`src/rtl/fp_add_sub_iter_if.sv`:
```
// Handshake/data bundle for the iterative FP adder/subtractor.
// The producer/consumer side uses master; the adder uses slave.
interface fp_add_sub_iter_if #(
  parameter int EXP_W = 8,
  parameter int MAN_W = 23
);
  localparam int W = 1 + EXP_W + MAN_W;

  logic         in_valid;
  logic         in_ready;
  logic [W-1:0] a;
  logic [W-1:0] b;
  logic         sub;
  logic         out_valid;
  logic         out_ready;
  logic [W-1:0] result;
  logic         overflow;
  logic         invalid;

  modport master (
    output in_valid, a, b, sub, out_ready,
    input  in_ready, out_valid, result, overflow, invalid
  );

  modport slave (
    input  in_valid, a, b, sub, out_ready,
    output in_ready, out_valid, result, overflow, invalid
  );
endinterface

```
`src/rtl/fp_add_sub_iter.sv`:
```
// Multi-cycle IEEE-754-style adder/subtractor with RNE rounding, Inf/NaN handling
// and one-bit-per-cycle left normalisation (data-dependent latency).
module fp_add_sub_iter #(
  parameter int EXP_W = 8,
  parameter int MAN_W = 23
) (
  input  logic              clk,
  input  logic              rst,
  fp_add_sub_iter_if.slave  bus
);
  localparam int W  = 1 + EXP_W + MAN_W;
  localparam int MW = MAN_W + 4;   // {hidden, frac, G, R, S}

  localparam logic [W-1:0]     QNAN     = {1'b0, {EXP_W{1'b1}}, 1'b1, {(MAN_W-1){1'b0}}};
  localparam logic [EXP_W:0]   EXP_ONE  = {{EXP_W{1'b0}}, 1'b1};
  localparam logic [EXP_W:0]   EXP_INF  = {1'b0, {EXP_W{1'b1}}};
  localparam logic [EXP_W-1:0] DIFF_MAX = EXP_W'(MAN_W + 3);

  typedef enum logic [2:0] {
    S_IDLE, S_UNPACK, S_ALIGN, S_ADD, S_NORM, S_ROUND, S_DONE
  } state_t;

  state_t state_r, next_s;

  logic [W-1:0]   a_r, b_r, result_r;
  logic           in_ready_r, out_valid_r, overflow_r, invalid_r;
  logic           sign_r, eff_sub_r;
  logic [EXP_W:0] exp_r;
  logic [MW:0]    man_r;          // extra top bit holds the add carry
  logic [MW-1:0]  mb_r;

  logic           transfer_s;
  logic           sa_s, sb_s;
  logic [EXP_W-1:0] ea_s, eb_s;
  logic [MAN_W-1:0] fa_s, fb_s;
  logic           a_zero_s, b_zero_s, a_inf_s, b_inf_s, a_nan_s, b_nan_s;
  logic           special_s, sp_inv_s;
  logic [W-1:0]   sp_res_s;

  logic           a_ge_s, sbig_s;
  logic [EXP_W-1:0] ebig_s, diff_s;
  logic [MW-1:0]  mbig_s, msml_full_s, msml_s;

  logic           inc_s, rovf_s;
  logic [MAN_W+1:0] rman_s;
  logic [MAN_W-1:0] rfrac_s;
  logic [EXP_W:0] rexp_s;
  logic [W-1:0]   rres_s;

  assign transfer_s = bus.in_valid & in_ready_r;

  assign sa_s = a_r[W-1];
  assign sb_s = b_r[W-1];
  assign ea_s = a_r[W-2:MAN_W];
  assign eb_s = b_r[W-2:MAN_W];
  assign fa_s = a_r[MAN_W-1:0];
  assign fb_s = b_r[MAN_W-1:0];

  // Operand classification and special-case result selection
  always_comb begin
    a_zero_s  = (ea_s == {EXP_W{1'b0}});
    b_zero_s  = (eb_s == {EXP_W{1'b0}});
    a_inf_s   = (ea_s == {EXP_W{1'b1}}) && (fa_s == {MAN_W{1'b0}});
    b_inf_s   = (eb_s == {EXP_W{1'b1}}) && (fb_s == {MAN_W{1'b0}});
    a_nan_s   = (ea_s == {EXP_W{1'b1}}) && (fa_s != {MAN_W{1'b0}});
    b_nan_s   = (eb_s == {EXP_W{1'b1}}) && (fb_s != {MAN_W{1'b0}});
    special_s = 1'b1;
    sp_inv_s  = 1'b0;
    sp_res_s  = {W{1'b0}};
    if (a_nan_s || b_nan_s || (a_inf_s && b_inf_s && (sa_s != sb_s))) begin
      sp_res_s = QNAN;
      sp_inv_s = 1'b1;
    end else if (a_inf_s) begin
      sp_res_s = a_r;
    end else if (b_inf_s) begin
      sp_res_s = b_r;
    end else if (a_zero_s && b_zero_s) begin
      sp_res_s = {sa_s & sb_s, {(W-1){1'b0}}};
    end else if (a_zero_s) begin
      sp_res_s = b_r;
    end else if (b_zero_s) begin
      sp_res_s = a_r;
    end else begin
      special_s = 1'b0;
    end
  end

  // Magnitude ordering and sticky-preserving alignment shift
  always_comb begin
    a_ge_s      = {ea_s, fa_s} >= {eb_s, fb_s};
    sbig_s      = a_ge_s ? sa_s : sb_s;
    ebig_s      = a_ge_s ? ea_s : eb_s;
    mbig_s      = a_ge_s ? {1'b1, fa_s, 3'b000} : {1'b1, fb_s, 3'b000};
    msml_full_s = a_ge_s ? {1'b1, fb_s, 3'b000} : {1'b1, fa_s, 3'b000};
    diff_s      = a_ge_s ? (ea_s - eb_s) : (eb_s - ea_s);
    if (diff_s > DIFF_MAX) begin
      msml_s = {{(MW-1){1'b0}}, 1'b1};
    end else begin
      msml_s    = msml_full_s >> diff_s;
      msml_s[0] = msml_s[0] | (|(msml_full_s & ~({MW{1'b1}} << diff_s)));
    end
  end

  // Round-to-nearest-even and exponent overflow to Inf
  always_comb begin
    inc_s  = man_r[2] & (man_r[1] | man_r[0] | man_r[3]);
    rman_s = {1'b0, man_r[MW-1:3]} + {{(MAN_W+1){1'b0}}, inc_s};
    if (rman_s[MAN_W+1]) begin
      rfrac_s = rman_s[MAN_W:1];
      rexp_s  = exp_r + EXP_ONE;
    end else begin
      rfrac_s = rman_s[MAN_W-1:0];
      rexp_s  = exp_r;
    end
    if (rexp_s >= EXP_INF) begin
      rres_s = {sign_r, {EXP_W{1'b1}}, {MAN_W{1'b0}}};
      rovf_s = 1'b1;
    end else begin
      rres_s = {sign_r, rexp_s[EXP_W-1:0], rfrac_s};
      rovf_s = 1'b0;
    end
  end

  // FSM state register
  always_ff @(posedge clk) begin
    if (rst) state_r <= S_IDLE;
    else     state_r <= next_s;
  end

  // FSM next-state logic
  always_comb begin
    next_s = state_r;
    case (state_r)
      S_IDLE:   if (transfer_s) next_s = S_UNPACK; else next_s = S_IDLE;
      S_UNPACK: if (special_s)  next_s = S_DONE;   else next_s = S_ALIGN;
      S_ALIGN:  next_s = S_ADD;
      S_ADD:    next_s = S_NORM;
      S_NORM: begin
        if (man_r[MW])                      next_s = S_ROUND;
        else if (man_r == {(MW+1){1'b0}})   next_s = S_DONE;
        else if (man_r[MW-1])               next_s = S_ROUND;
        else if (exp_r > EXP_ONE)           next_s = S_NORM;
        else                                next_s = S_DONE;
      end
      S_ROUND:  next_s = S_DONE;
      S_DONE:   if (out_valid_r && bus.out_ready) next_s = S_IDLE; else next_s = S_DONE;
      default:  next_s = S_IDLE;
    endcase
  end

  // Datapath, result and handshake registers
  always_ff @(posedge clk) begin
    if (rst) begin
      a_r <= {W{1'b0}}; b_r <= {W{1'b0}}; result_r <= {W{1'b0}};
      in_ready_r <= 1'b1; out_valid_r <= 1'b0; overflow_r <= 1'b0; invalid_r <= 1'b0;
      sign_r <= 1'b0; eff_sub_r <= 1'b0; exp_r <= {(EXP_W+1){1'b0}};
      man_r <= {(MW+1){1'b0}}; mb_r <= {MW{1'b0}};
    end else begin
      in_ready_r  <= (next_s == S_IDLE);
      out_valid_r <= (state_r == S_DONE) && !(out_valid_r && bus.out_ready);
      case (state_r)
        S_IDLE: begin
          if (transfer_s) begin
            a_r        <= bus.a;
            b_r        <= {bus.b[W-1] ^ bus.sub, bus.b[W-2:0]};
            overflow_r <= 1'b0;
            invalid_r  <= 1'b0;
          end
        end
        S_UNPACK: begin
          if (special_s) begin
            result_r  <= sp_res_s;
            invalid_r <= sp_inv_s;
          end
        end
        S_ALIGN: begin
          sign_r    <= sbig_s;
          exp_r     <= {1'b0, ebig_s};
          man_r     <= {1'b0, mbig_s};
          mb_r      <= msml_s;
          eff_sub_r <= (sa_s != sb_s);
        end
        S_ADD: begin
          if (eff_sub_r) man_r <= man_r - {1'b0, mb_r};
          else           man_r <= man_r + {1'b0, mb_r};
        end
        S_NORM: begin
          if (man_r[MW]) begin
            man_r <= {1'b0, man_r[MW:2], man_r[1] | man_r[0]};
            exp_r <= exp_r + EXP_ONE;
          end else if (man_r == {(MW+1){1'b0}}) begin
            result_r <= {W{1'b0}};
          end else if (man_r[MW-1]) begin
            man_r <= man_r;
          end else if (exp_r > EXP_ONE) begin
            man_r <= man_r << 1;
            exp_r <= exp_r - EXP_ONE;
          end else begin
            result_r <= {sign_r, {(W-1){1'b0}}};
          end
        end
        S_ROUND: begin
          result_r   <= rres_s;
          overflow_r <= rovf_s;
        end
        S_DONE:  result_r <= result_r;
        default: result_r <= result_r;
      endcase
    end
  end

  assign bus.in_ready  = in_ready_r;
  assign bus.out_valid = out_valid_r;
  assign bus.result    = result_r;
  assign bus.overflow  = overflow_r;
  assign bus.invalid   = invalid_r;
endmodule
```
`src/flat_wrapper.sv`:
```
// flat-port wrapper written by rule: the top's interface ports become plain ports
module fp_add_sub_iter_flat 
#(
  parameter int EXP_W = 8,
  parameter int MAN_W = 23
)
  (clk, rst, bus_in_valid, bus_a, bus_b, bus_sub, bus_out_ready, bus_in_ready, bus_out_valid, bus_result, bus_overflow, bus_invalid);
  fp_add_sub_iter_if #(.EXP_W(EXP_W), .MAN_W(MAN_W)) bus_i ();
  input  logic clk;
  input  logic rst;
  input wire logic [$bits(bus_i.in_valid)-1:0] bus_in_valid;
  input wire logic [$bits(bus_i.a)-1:0] bus_a;
  input wire logic [$bits(bus_i.b)-1:0] bus_b;
  input wire logic [$bits(bus_i.sub)-1:0] bus_sub;
  input wire logic [$bits(bus_i.out_ready)-1:0] bus_out_ready;
  output wire logic [$bits(bus_i.in_ready)-1:0] bus_in_ready;
  output wire logic [$bits(bus_i.out_valid)-1:0] bus_out_valid;
  output wire logic [$bits(bus_i.result)-1:0] bus_result;
  output wire logic [$bits(bus_i.overflow)-1:0] bus_overflow;
  output wire logic [$bits(bus_i.invalid)-1:0] bus_invalid;
  assign bus_i.in_valid = bus_in_valid;
  assign bus_i.a = bus_a;
  assign bus_i.b = bus_b;
  assign bus_i.sub = bus_sub;
  assign bus_i.out_ready = bus_out_ready;
  assign bus_in_ready = bus_i.in_ready;
  assign bus_out_valid = bus_i.out_valid;
  assign bus_result = bus_i.result;
  assign bus_overflow = bus_i.overflow;
  assign bus_invalid = bus_i.invalid;
  fp_add_sub_iter #(.EXP_W(EXP_W), .MAN_W(MAN_W)) u_core (.clk(clk), .rst(rst), .bus(bus_i));
endmodule
```
`config.mk`:
```
export PLATFORM = ihp-sg13g2
export DESIGN_NAME = fp_add_sub_iter_flat
export DESIGN_NICKNAME = d
export VERILOG_FILES = /design/src/rtl/fp_add_sub_iter_if.sv /design/src/rtl/fp_add_sub_iter.sv /design/src/flat_wrapper.sv
export SDC_FILE = /design/constraint.sdc
export NUM_CORES = 1
export LEC_CHECK = 0
export BUFFER_PORTS_ARGS = -buffer_cell sg13g2_buf_2
export CORE_MARGIN = 20
export CORE_UTILIZATION = 30
export DETAILED_ROUTE_END_ITERATION = 10
export PLACE_DENSITY = 0.55
export SETUP_SLACK_MARGIN = 0.4
export SYNTH_ARGS = -nofsm -noshare
export SYNTH_HDL_FRONTEND = slang
export SYNTH_SLANG_ARGS = --single-unit
```
`constraint.sdc`:
```
create_clock -name clk -period 3.1 [get_ports clk]
set_input_delay 0.93 -clock clk [delete_from_list [all_inputs] [get_ports clk]]
set_output_delay 0.93 -clock clk [all_outputs]
set_load 0.03 [all_outputs]
```
==> metrics, run 1 <==
Setup crit end kind register; startpoint types register; initial detailed-routing violation count 1251; synthesized area divided by synthesized cell count 12.5 um^2; setup repair after global routing missed its margin true; setup TNS 0 ps; cts-stage hold buffer count 0; Post-Synthesis Cells 2430; Tcrit/Tclk final 0.939; maximum clock skew at final layout 10.6 ps; achievable clock frequency 343 MHz; synthesized cell area 0.0303 mm^2; I/O pins 105; TritonCTS clock tree done; cell type contributing the most total cell area after synthesis sg13g2_dfrbpq_1; Hold Violations, Final 0; maximum fanout count along the critical path 2; most common cell after layout, fill and taps aside sg13g2_buf_1; dominant synthesized flop cell sg13g2_dfrbpq_1; run status finished, violations left; CTS sink count 169; die boundary width 358 um; Synth Register Bits 169; fraction of layout instances using a drive strength above 1 0.145; number of cells on the worst reg-to-reg path 29; count of nets after finishing 3004; share of Yosys cell area claimed by the top area cell type 0.273; initial antenna violation count 0; Num CTS Buffers 49; area taken by flip-flops and latches 0.00833 mm^2; Overall Global Routing Usage 0.0878; measured slew at the worst slew-check pin 567 ps; Levels on crit path 29; clock transition at the registers of the reported paths 20 ps; cell depth of the worst min-delay path 2; worst slew margin relative to its limit 0.774; DRC violations left 0; H-tree Lvls 5; row count 83; minimum clock period 2910 ps; library cell contributing the largest single delay on the critical path sg13g2_dfrbpq_2; buffer and inverter count on the worst path 18; overall die area 0.128 mm^2; global-route wire length before repair 131000 um; commonest non-fill, non-tap cells in the layout sg13g2_buf_1, sg13g2_nand2_1, sg13g2_o21ai_1; clock tree buffer depth 3; Worst EP arrival 3090 ps; max-slew violations 0; area of combinational cells with multiple inputs 0.0190 mm^2; starting density of the core 0.304; max-fanout violation count 1; number of maximum-capacitance violations 0; area of the placeable core 0.0997 mm^2; most area-consuming cells after synthesis sg13g2_dfrbpq_1, sg13g2_nand2_1, sg13g2_o21ai_1; buffers added on ports 104; Required @ worst endpoint 3270 ps; n_diodes 0; Unique masters post-synth 38; number of inserted filler cells in the final layout 6631; ANT nets after route 0; violated checks max-fanout violations; largest net degree at the start of global routing 17; worst skew pair latency 300 ps; Post-Layout Cell Count 2942; setup violation total in the final timing report 0; area growth from synthesis to final layout 21.6%; # placed instances 2684; vias per cell 6.43; worst reg2reg setup slack 190 ps; post-detail-place hpwl 70500 um; average wire length per cell after detail routing 30.3 um; gpl congestion 0.545; Die Ht 358 um; global-route congestion overflow total 0; detailed-route via count 18900; iteration count of the initial detailed-routing pass 5; TAP cells 0; number of warnings reported in the yosys synthesis log 1; dominant cell type by count on the critical path sg13g2_buf_1; sequential area share after synthesis 0.273; worst min path class register to register; start-to-end type of the worst setup path register to register; buffer cell driving the clock tree root sg13g2_buf_16; maximum single-stage delay on the critical path 190 ps; family with the most delay on the worst path buffers and inverters; vias in the first global route 18400; Routed WL 89100 um
==> registers in the layout, indices dropped and copies added (netlist names) <==
signal	count
u_core.a_r	32
u_core.b_r	32
u_core.bus.result	32
u_core.man_r	28
u_core.mb_r	27
u_core.exp_r	9
u_core.state_r	3
u_core.bus.in_ready	1
u_core.bus.invalid	1
u_core.bus.out_valid	1
u_core.bus.overflow	1
u_core.eff_sub_r	1
u_core.sign_r	1
==> worst min-delay path: stages (launching register included) <==
cell	delay, ps
sg13g2_dfrbpq_1	180
sg13g2_nand2_1	40
sg13g2_o21ai_1	40
==> synthesized netlist by cell type (53+ instances only) <==
| cell | n |
|---|---|
| sg13g2_inv_1 | 82 |
| sg13g2_buf_2 | 56 |
| sg13g2_nand2_1 | 306 |
| sg13g2_nand2b_1 | 53 |
| sg13g2_nor2_1 | 221 |
| sg13g2_o21ai_1 | 230 |
| sg13g2_dfrbpq_1 | 169 |
| sg13g2_buf_1 | 241 |
| sg13g2_nor3_1 | 65 |
| sg13g2_a21oi_1 | 202 |
| sg13g2_a22oi_1 | 106 |
| sg13g2_xnor2_1 | 97 |
| sg13g2_mux2_1 | 88 |
| sg13g2_nand3_1 | 86 |
==> metal layers <==
| layer | vias to the layer above | GRT usage | routed length (um) | share of wire |
|---|---|---|---|---|
| Metal1 | 9311 | - | - | - |
| Metal2 | 8715 | 0.192 | 40000 | 0.45 |
| Metal3 | 834 | 0.157 | 43300 | 0.49 |
| Metal4 | 43 | 0.00477 | 5420 | 0.061 |
| Metal5 | - | 0.00104 | 450 | 0.0050 |
==> final timing paths <==
path                                startpoint                            to
hold reg to reg   u_core.mb_r[14]$_SDFFE_PP0P_  u_core.mb_r[14]$_SDFFE_PP0P_
setup reg to reg   u_core.b_r[30]$_SDFFE_PP0P_  u_core.exp_r[6]$_SDFFE_PP0P_
hold / removal    u_core.mb_r[14]$_SDFFE_PP0P_  u_core.mb_r[14]$_SDFFE_PP0P_
setup / recovery   u_core.b_r[30]$_SDFFE_PP0P_  u_core.exp_r[6]$_SDFFE_PP0P_
==> final cells by class <==
class | count | area share
Multi-Input combinational cell | 1840 | 0.516
Inverter | 82 | 0.0121
Tie cell | 169 | 0.0332
Clock inverter | 9 | 0.00133
Clock buffer | 49 | 0.0602
Timing Repair Buffer | 624 | 0.152
Sequential cell | 169 | 0.226
==> kinds of logic after synthesis <==
| logic type | Yosys count | synth area share |
|---|---|---|
| other | 1 | 0.000239 |
| AND/OR/NAND/NOR | 999 | 0.284 |
| AO/OA/AOI/OAI | 622 | 0.206 |
| XOR/XNOR | 121 | 0.0579 |
| multiplexers | 98 | 0.0652 |
| flip-flops | 169 | 0.273 |
| buffers and inverters | 420 | 0.114 |
==> repair_timing <==
| action | in CTS | in global routing |
|---|---|---|
| setup buffers | 107 | 93 |
| endpoints found under the setup margin | 69 | 81 |
| resized for setup | 80 | 163 |
| gates cloned | 0 | 0 |
| pin swaps | 48 | 126 |
==> stage by stage <==
stage / hold slack, ps / setup slack (ps) / instance area [um^2] / utilization
floorplan: 289 / 572 / 31600 / -
global placement: 285 / 36.5 / 32000 / 0.321
detailed placement: 290 / -71.6 / 32000 / 0.321
CTS: 295 / 352 / 35400 / 0.355
global route: 314 / 6.83 / 36900 / 0.370
finish: 300 / 188 / 36900 / 0.370
Power of run 1 is left out: the tool's default activity adds up to more than one toggle a clock period on the data nets, which glitch-free logic cannot reach.
==> run 2: changes to the inputs <==
Settings changed: CORE_MARGIN 20 to unset.
==> run 2 against run 1 <==
  * Clock-buffer cell count is the same
  * Highest routed layer unchanged
  * Sequential share of layout area is 0.25 points higher
  * Maximum frequency is 4.5% higher
  * Non-clock buffer count fell by 70
  * The flow still finishes with violations (max-fanout violations)
==> metrics, run 2 (synthesis results as in run 1) <==
n_diodes 0 (unchanged); DRC violations left 0 (unchanged); clock tree buffer depth 3 (unchanged); CTS sink count 169 (unchanged); ANT nets after route 0 (unchanged); achievable clock frequency 359 MHz (+4.5%); maximum fanout count along the critical path 5 (+3); run status finished, violations left; global-route congestion overflow total 0 (unchanged); area growth from synthesis to final layout 20.0%; gpl congestion 0.535 (-1.7%); cts-stage hold buffer count 0 (unchanged); max-fanout violation count 1 (unchanged); number of maximum-capacitance violations 0 (unchanged); initial detailed-routing violation count 1221 (-2.4%); dominant cell type by count on the critical path sg13g2_buf_2; library cell contributing the largest single delay on the critical path sg13g2_dfrbpq_2; Setup crit end kind register; most common cell after layout, fill and taps aside sg13g2_buf_1; iteration count of the initial detailed-routing pass 5 (unchanged); area of the placeable core 0.0997 mm^2 (unchanged); Worst EP arrival 2960 ps (-130 ps); die boundary width 353 um (-1.4%); overall die area 0.125 mm^2 (-2.8%); Finished Cell Area 0.0364 mm^2 (-1.3%); Routed WL 85900 um (-3.6%); family with the most delay on the worst path simple AND/OR/NAND/NOR gates; H-tree Lvls 5 (unchanged); Overall Global Routing Usage 0.0862 (-0.00153); Required @ worst endpoint 3270 ps (about the same); fraction of layout instances using a drive strength above 1 0.137 (-0.00829); total Metal3 wirelength after detailed routing 42900 um (-0.72%); maximum clock skew at final layout 16.0 ps (+5.43 ps); Tcrit/Tclk final 0.899 (-0.0401); average wire length per cell after detail routing 29.9 um (-1.3%); worst-path cell chain nor4_2 > buf_2 > buf_2 > nand4_1 > buf_2 > buf_4 > nor3_2 > or3_1 > nand4_1 > buf_2 > nor4_2 > a221oi_1 > buf_2 > buf_1 > a22oi_1 > buf_2 > nand3_1 > a22oi_1 > and3_1 > o21ai_1 > nor2b_2 > a21oi_2; row count 83 (unchanged); setup repair after global routing missed its margin true; buffer and inverter count on the worst path 8 (-10); wire length on Metal2 38600 um (-3.6%); count of nets after finishing 2934 (-2.3%); buffer cell driving the clock tree root sg13g2_buf_16; max-slew violations 0 (unchanged); cell area after placement 0.0318 mm^2 (-0.53%); post-detail-place hpwl 69200 um (-1.9%); commonest non-fill, non-tap cells in the layout sg13g2_buf_1, sg13g2_nand2_1, sg13g2_o21ai_1; initial antenna violation count 0 (unchanged); violated checks max-fanout violations; global-route wire length before repair 126000 um (-3.5%); I/O pins 105 (unchanged); Die Ht 353 um (-1.4%); start-to-end type of the worst setup path register to register; vias per cell 6.42 (-0.15%); minimum clock period 2790 ps (-124 ps); TritonCTS clock tree done; worst slew margin relative to its limit 0.758 (-0.0161); worst skew pair latency 310 ps (about the same); maximum single-stage delay on the critical path 190 ps (about the same); setup violation total in the final timing report 0 (unchanged); TAP cells 0 (unchanged); detailed-route via count 18400 (-2.5%); starting density of the core 0.304 (unchanged); worst min path class register to register; number of inserted filler cells in the final layout 6604 (-0.41%); startpoint types register; measured slew at the worst slew-check pin 608 ps (+40.4 ps); Metal4 wire length 4240 um (-22%); clock transition at the registers of the reported paths 20 ps (about the same); largest net degree at the start of global routing 17 (unchanged); Hold Violations, Final 0 (unchanged); vias in the first global route 17900 (-2.4%); buffers added on ports 104 (unchanged); Num CTS Buffers 49 (unchanged)
## run 2: cell count changes in the layout (fill, tap and decap cells not counted), sizes merged
cell  previous run  this run
buf            673       603
## run 2: worst paths after layout
check,startpoint,end,slack (ps),cells past startpoint
setup / recovery,u_core.mb_r[1]$_SDFFE_PP0P_,u_core.man_r[20]$_SDFFE_PP0P_,310,22
hold / removal,u_core.mb_r[14]$_SDFFE_PP0P_,u_core.mb_r[14]$_SDFFE_PP0P_,310,2
setup reg to reg,u_core.mb_r[1]$_SDFFE_PP0P_,u_core.man_r[20]$_SDFFE_PP0P_,310,22
hold reg to reg,u_core.mb_r[14]$_SDFFE_PP0P_,u_core.mb_r[14]$_SDFFE_PP0P_,310,2
## run 2: stage by stage
stage | setup TNS [ps] | worst slack, ps | hold WS, ps | utilization | std cells
2_1_floorplan | 0 | 572 | 289 | - | 2598
3_3_place_gp | -675 | -131 | 288 | 0.319 | 2666
3_5_place_dp | -707 | -111 | 301 | 0.319 | 2666
4_1_cts | 0 | 395 | 307 | 0.350 | 2789
5_1_grt | 0 | 126 | 332 | 0.365 | 2872
6_report | 0 | 312 | 309 | 0.365 | 2872
## run 2: per-layer routing
layer / GRT usage / part of all wire / vias to the layer above
Metal3: 0.158 / 0.50 / 775
Metal1: - / - / 9162
Metal4: 0.000641 / 0.049 / 21
Metal2: 0.188 / 0.45 / 8467
Metal5: 0 / 0.0016 / -
## run 2: worst reg2reg max path, stage by stage (launching register included)
cell and delay (ps):
sg13g2_dfrbpq_2 190, sg13g2_nor4_2 160, sg13g2_buf_2 120, sg13g2_buf_2 80, sg13g2_nand4_1 120, sg13g2_buf_2 140
sg13g2_buf_4 90, sg13g2_nor3_2 100, sg13g2_or3_1 120, sg13g2_nand4_1 100, sg13g2_buf_2 110, sg13g2_nor4_2 90
sg13g2_a221oi_1 100, sg13g2_buf_2 120, sg13g2_buf_1 80, sg13g2_a22oi_1 150, sg13g2_buf_2 160, sg13g2_nand3_1 90
sg13g2_a22oi_1 140, sg13g2_and3_1 170, sg13g2_o21ai_1 60, sg13g2_nor2b_2 90, sg13g2_a21oi_2 80
## run 2: what timing repair did
| item | CTS | global route |
|---|---|---|
| setup buffers | 65 | 83 |
| endpoints found under the hold margin | 0 | 0 |
| gates resized for setup | 71 | 148 |
| cloned | 0 | 0 |
| setup endpoints to repair | 60 | 62 |
| pin swaps | 51 | 108 |
## run 2: cell type report
| class | instances | area, um^2 | share of cell area |
|---|---|---|---|
| clock buffer | 49 | 2220 | 0.0611 |
| clock inverter | 9 | 49.0 | 0.00135 |
| inverter | 82 | 448 | 0.0123 |
| multi-input combinational | 1840 | 19000 | 0.522 |
| sequential | 169 | 8310 | 0.228 |
| tie | 169 | 1230 | 0.0337 |
| timing repair buffer | 554 | 5150 | 0.142 |
Power of run 2 is left out for the same reason.
==> run 3: changes to the inputs <==
==> constraint.sdc (replaced) <==
create_clock -name clk -period 3.1 [get_ports clk]
set_input_delay 0.62 -clock clk [delete_from_list [all_inputs] [get_ports clk]]
set_output_delay 0.62 -clock clk [all_outputs]
set_load 0.03 [all_outputs]
==> run 3 against run 2 <==
  * Maximum frequency grew 0.69%
  * Design area fell by 0.79%
  * Clock-buffer cell count unchanged
  * Critical path depth is 2 lower
  * Global-route usage barely moved
  * Via count down 0.45%
  * Die area is the same
  * Non-clock buffer count grew 4
  * Highest routed layer unchanged
  * Setup slack gained 19 ps
  * Utilization down 0.29 points
  * The run still ends with max-fanout violations unresolved
  * Wire length up 0.31%
  * First-iteration DRC count down 6.2%
==> metrics, run 3 (synthesis results as in run 1) <==
initial antenna violation count 0 (unchanged); row count 83 (unchanged); max-fanout violation count 1 (unchanged); violated checks max-fanout violations; setup TNS 0 ps (unchanged); maximum clock skew at final layout 9.25 ps (-6.75 ps); starting density of the core 0.304 (unchanged); maximum single-stage delay on the critical path 200 ps (about the same); utilization after layout 0.362 (-0.00289); Overall Global Routing Usage 0.0864 (+0.000150); library cell contributing the largest single delay on the critical path sg13g2_dfrbpq_2; TAP cells 0 (unchanged); ANT nets after route 0 (unchanged); fraction of layout instances using a drive strength above 1 0.132 (-0.00506); commonest non-fill, non-tap cells in the layout sg13g2_buf_1, sg13g2_nand2_1, sg13g2_o21ai_1; post-detail-place hpwl 68900 um (-0.44%); gpl congestion 0.535 (unchanged); Tcrit/Tclk final 0.893 (-0.00619); area growth from synthesis to final layout 19.0%; iteration count of the initial detailed-routing pass 5 (unchanged); Num CTS Buffers 49 (unchanged); largest net degree at the start of global routing 17 (unchanged); clock tree buffer depth 3 (unchanged); worst slew margin relative to its limit 0.780 (+0.0220); dominant cell type by count on the critical path sg13g2_buf_2; worst min path class register to register; area taken by flip-flops and latches 0.00831 mm^2 (about the same); TritonCTS clock tree done; setup repair after global routing missed its margin true; CTS sink count 169 (unchanged); global-route congestion overflow total 0 (unchanged); max-slew violations 0 (unchanged); n_diodes 0 (unchanged); number of maximum-capacitance violations 0 (unchanged); I/O pins 105 (unchanged); measured slew at the worst slew-check pin 552 ps (-55.3 ps); run status finished, violations left; Setup crit end kind register; clock transition at the registers of the reported paths 20 ps (about the same); maximum fanout count along the critical path 7 (+2); H-tree Lvls 5 (unchanged); area of the placeable core 0.0997 mm^2 (unchanged); minimum clock period 2770 ps (-19.2 ps); overall die area 0.125 mm^2 (unchanged); Worst EP arrival 2940 ps (-20 ps); start-to-end type of the worst setup path register to register; buffers added on ports 104 (unchanged); worst skew pair latency 310 ps (about the same); Die Ht 353 um (unchanged); number of inserted filler cells in the final layout 6611 (+0.11%); buffer cell driving the clock tree root sg13g2_buf_16; initial detailed-routing violation count 1145 (-6.2%); count of nets after finishing 2938 (+0.14%); Routed WL 86200 um (+0.31%); cts-stage hold buffer count 0 (unchanged); DRC violations left 0 (unchanged); global-route wire length before repair 126000 um (+0.25%); detailed-route via count 18300 (-0.45%); final hold slack 304 ps (-5.21 ps); Required @ worst endpoint 3270 ps (about the same); setup violation total in the final timing report 0 (unchanged); worst-path cell chain nor4_2 > buf_2 > buf_8 > buf_1 > and3_2 > or3_1 > and4_1 > a21oi_2 > nor4_2 > a221oi_1 > buf_2 > buf_1 > a22oi_1 > buf_2 > nand3_1 > a22oi_1 > and3_1 > o21ai_1 > nor2b_2 > a21oi_2; achievable clock frequency 361 MHz (+0.69%); die boundary width 353 um (unchanged); most common cell after layout, fill and taps aside sg13g2_buf_1; vias per cell 6.38 (-0.59%); average wire length per cell after detail routing 30.0 um (+0.17%); vias in the first global route 18000 (+0.37%); Hold Violations, Final 0 (unchanged); startpoint types register; area of combinational cells with multiple inputs 0.0190 mm^2 (-0.17%)
==> run 3: cell count changes in the layout (fill, tap and decap cells not counted), sizes merged <==
cell | previous run | this run
buf | 603 | 607
==> run 3: through the flow <==
step                      instance area, um^2  instances  worst slack [ps]
after floorplan                         31600       2598               572
after global placement                  31800       2669             -80.8
after detailed placement                31800       2669              -108
after CTS                               34700       2771               373
after global routing                    36100       2876               160
final                                   36100       2876               331
==> run 3: metal layers <==
metal,wire length [um],share of wire,track usage,vias to the layer above
Metal1,-,-,-,9154
Metal2,39200,0.45,0.187,8483
Metal3,42800,0.50,0.157,689
Metal4,4190,0.049,0.00368,16
Metal5,48,0.00056,0,-
==> run 3: timing repair <==
item                       in CTS  in global routing
pin swaps                      42                137
setup endpoints to repair      66                 73
gates resized for setup        66                135
setup buffers                  44                105
==> run 3: worst paths after layout <==
| check | depth (start not counted) | startpoint | to | slack [ps] |
|---|---|---|---|---|
| setup / recovery | 20 | u_core.mb_r[2]$_SDFFE_PP0P_ | u_core.man_r[20]$_SDFFE_PP0P_ | 330 |
| hold / removal | 2 | u_core.mb_r[14]$_SDFFE_PP0P_ | u_core.mb_r[14]$_SDFFE_PP0P_ | 300 |
| setup reg to reg | 20 | u_core.mb_r[2]$_SDFFE_PP0P_ | u_core.man_r[20]$_SDFFE_PP0P_ | 330 |
| hold reg to reg | 2 | u_core.mb_r[14]$_SDFFE_PP0P_ | u_core.mb_r[14]$_SDFFE_PP0P_ | 300 |
==> run 3: cell type report <==
type	instances	share of cell area
inverter	82	0.0125
clock buffer	49	0.0615
multi-input combinational	1840	0.525
tie	169	0.0340
clock inverter	9	0.00136
timing repair buffer	558	0.136
sequential	169	0.230
==> run 3: critical path, delay by kind of cell, from the launching register on <==
family	cells	cell delay (ps)
AND/OR/NAND/NOR	8	1120
buffers and inverters	6	660
AO/OA/AOI/OAI	6	640
flip-flops	1	200
Power of run 3 is left out for the same reason.
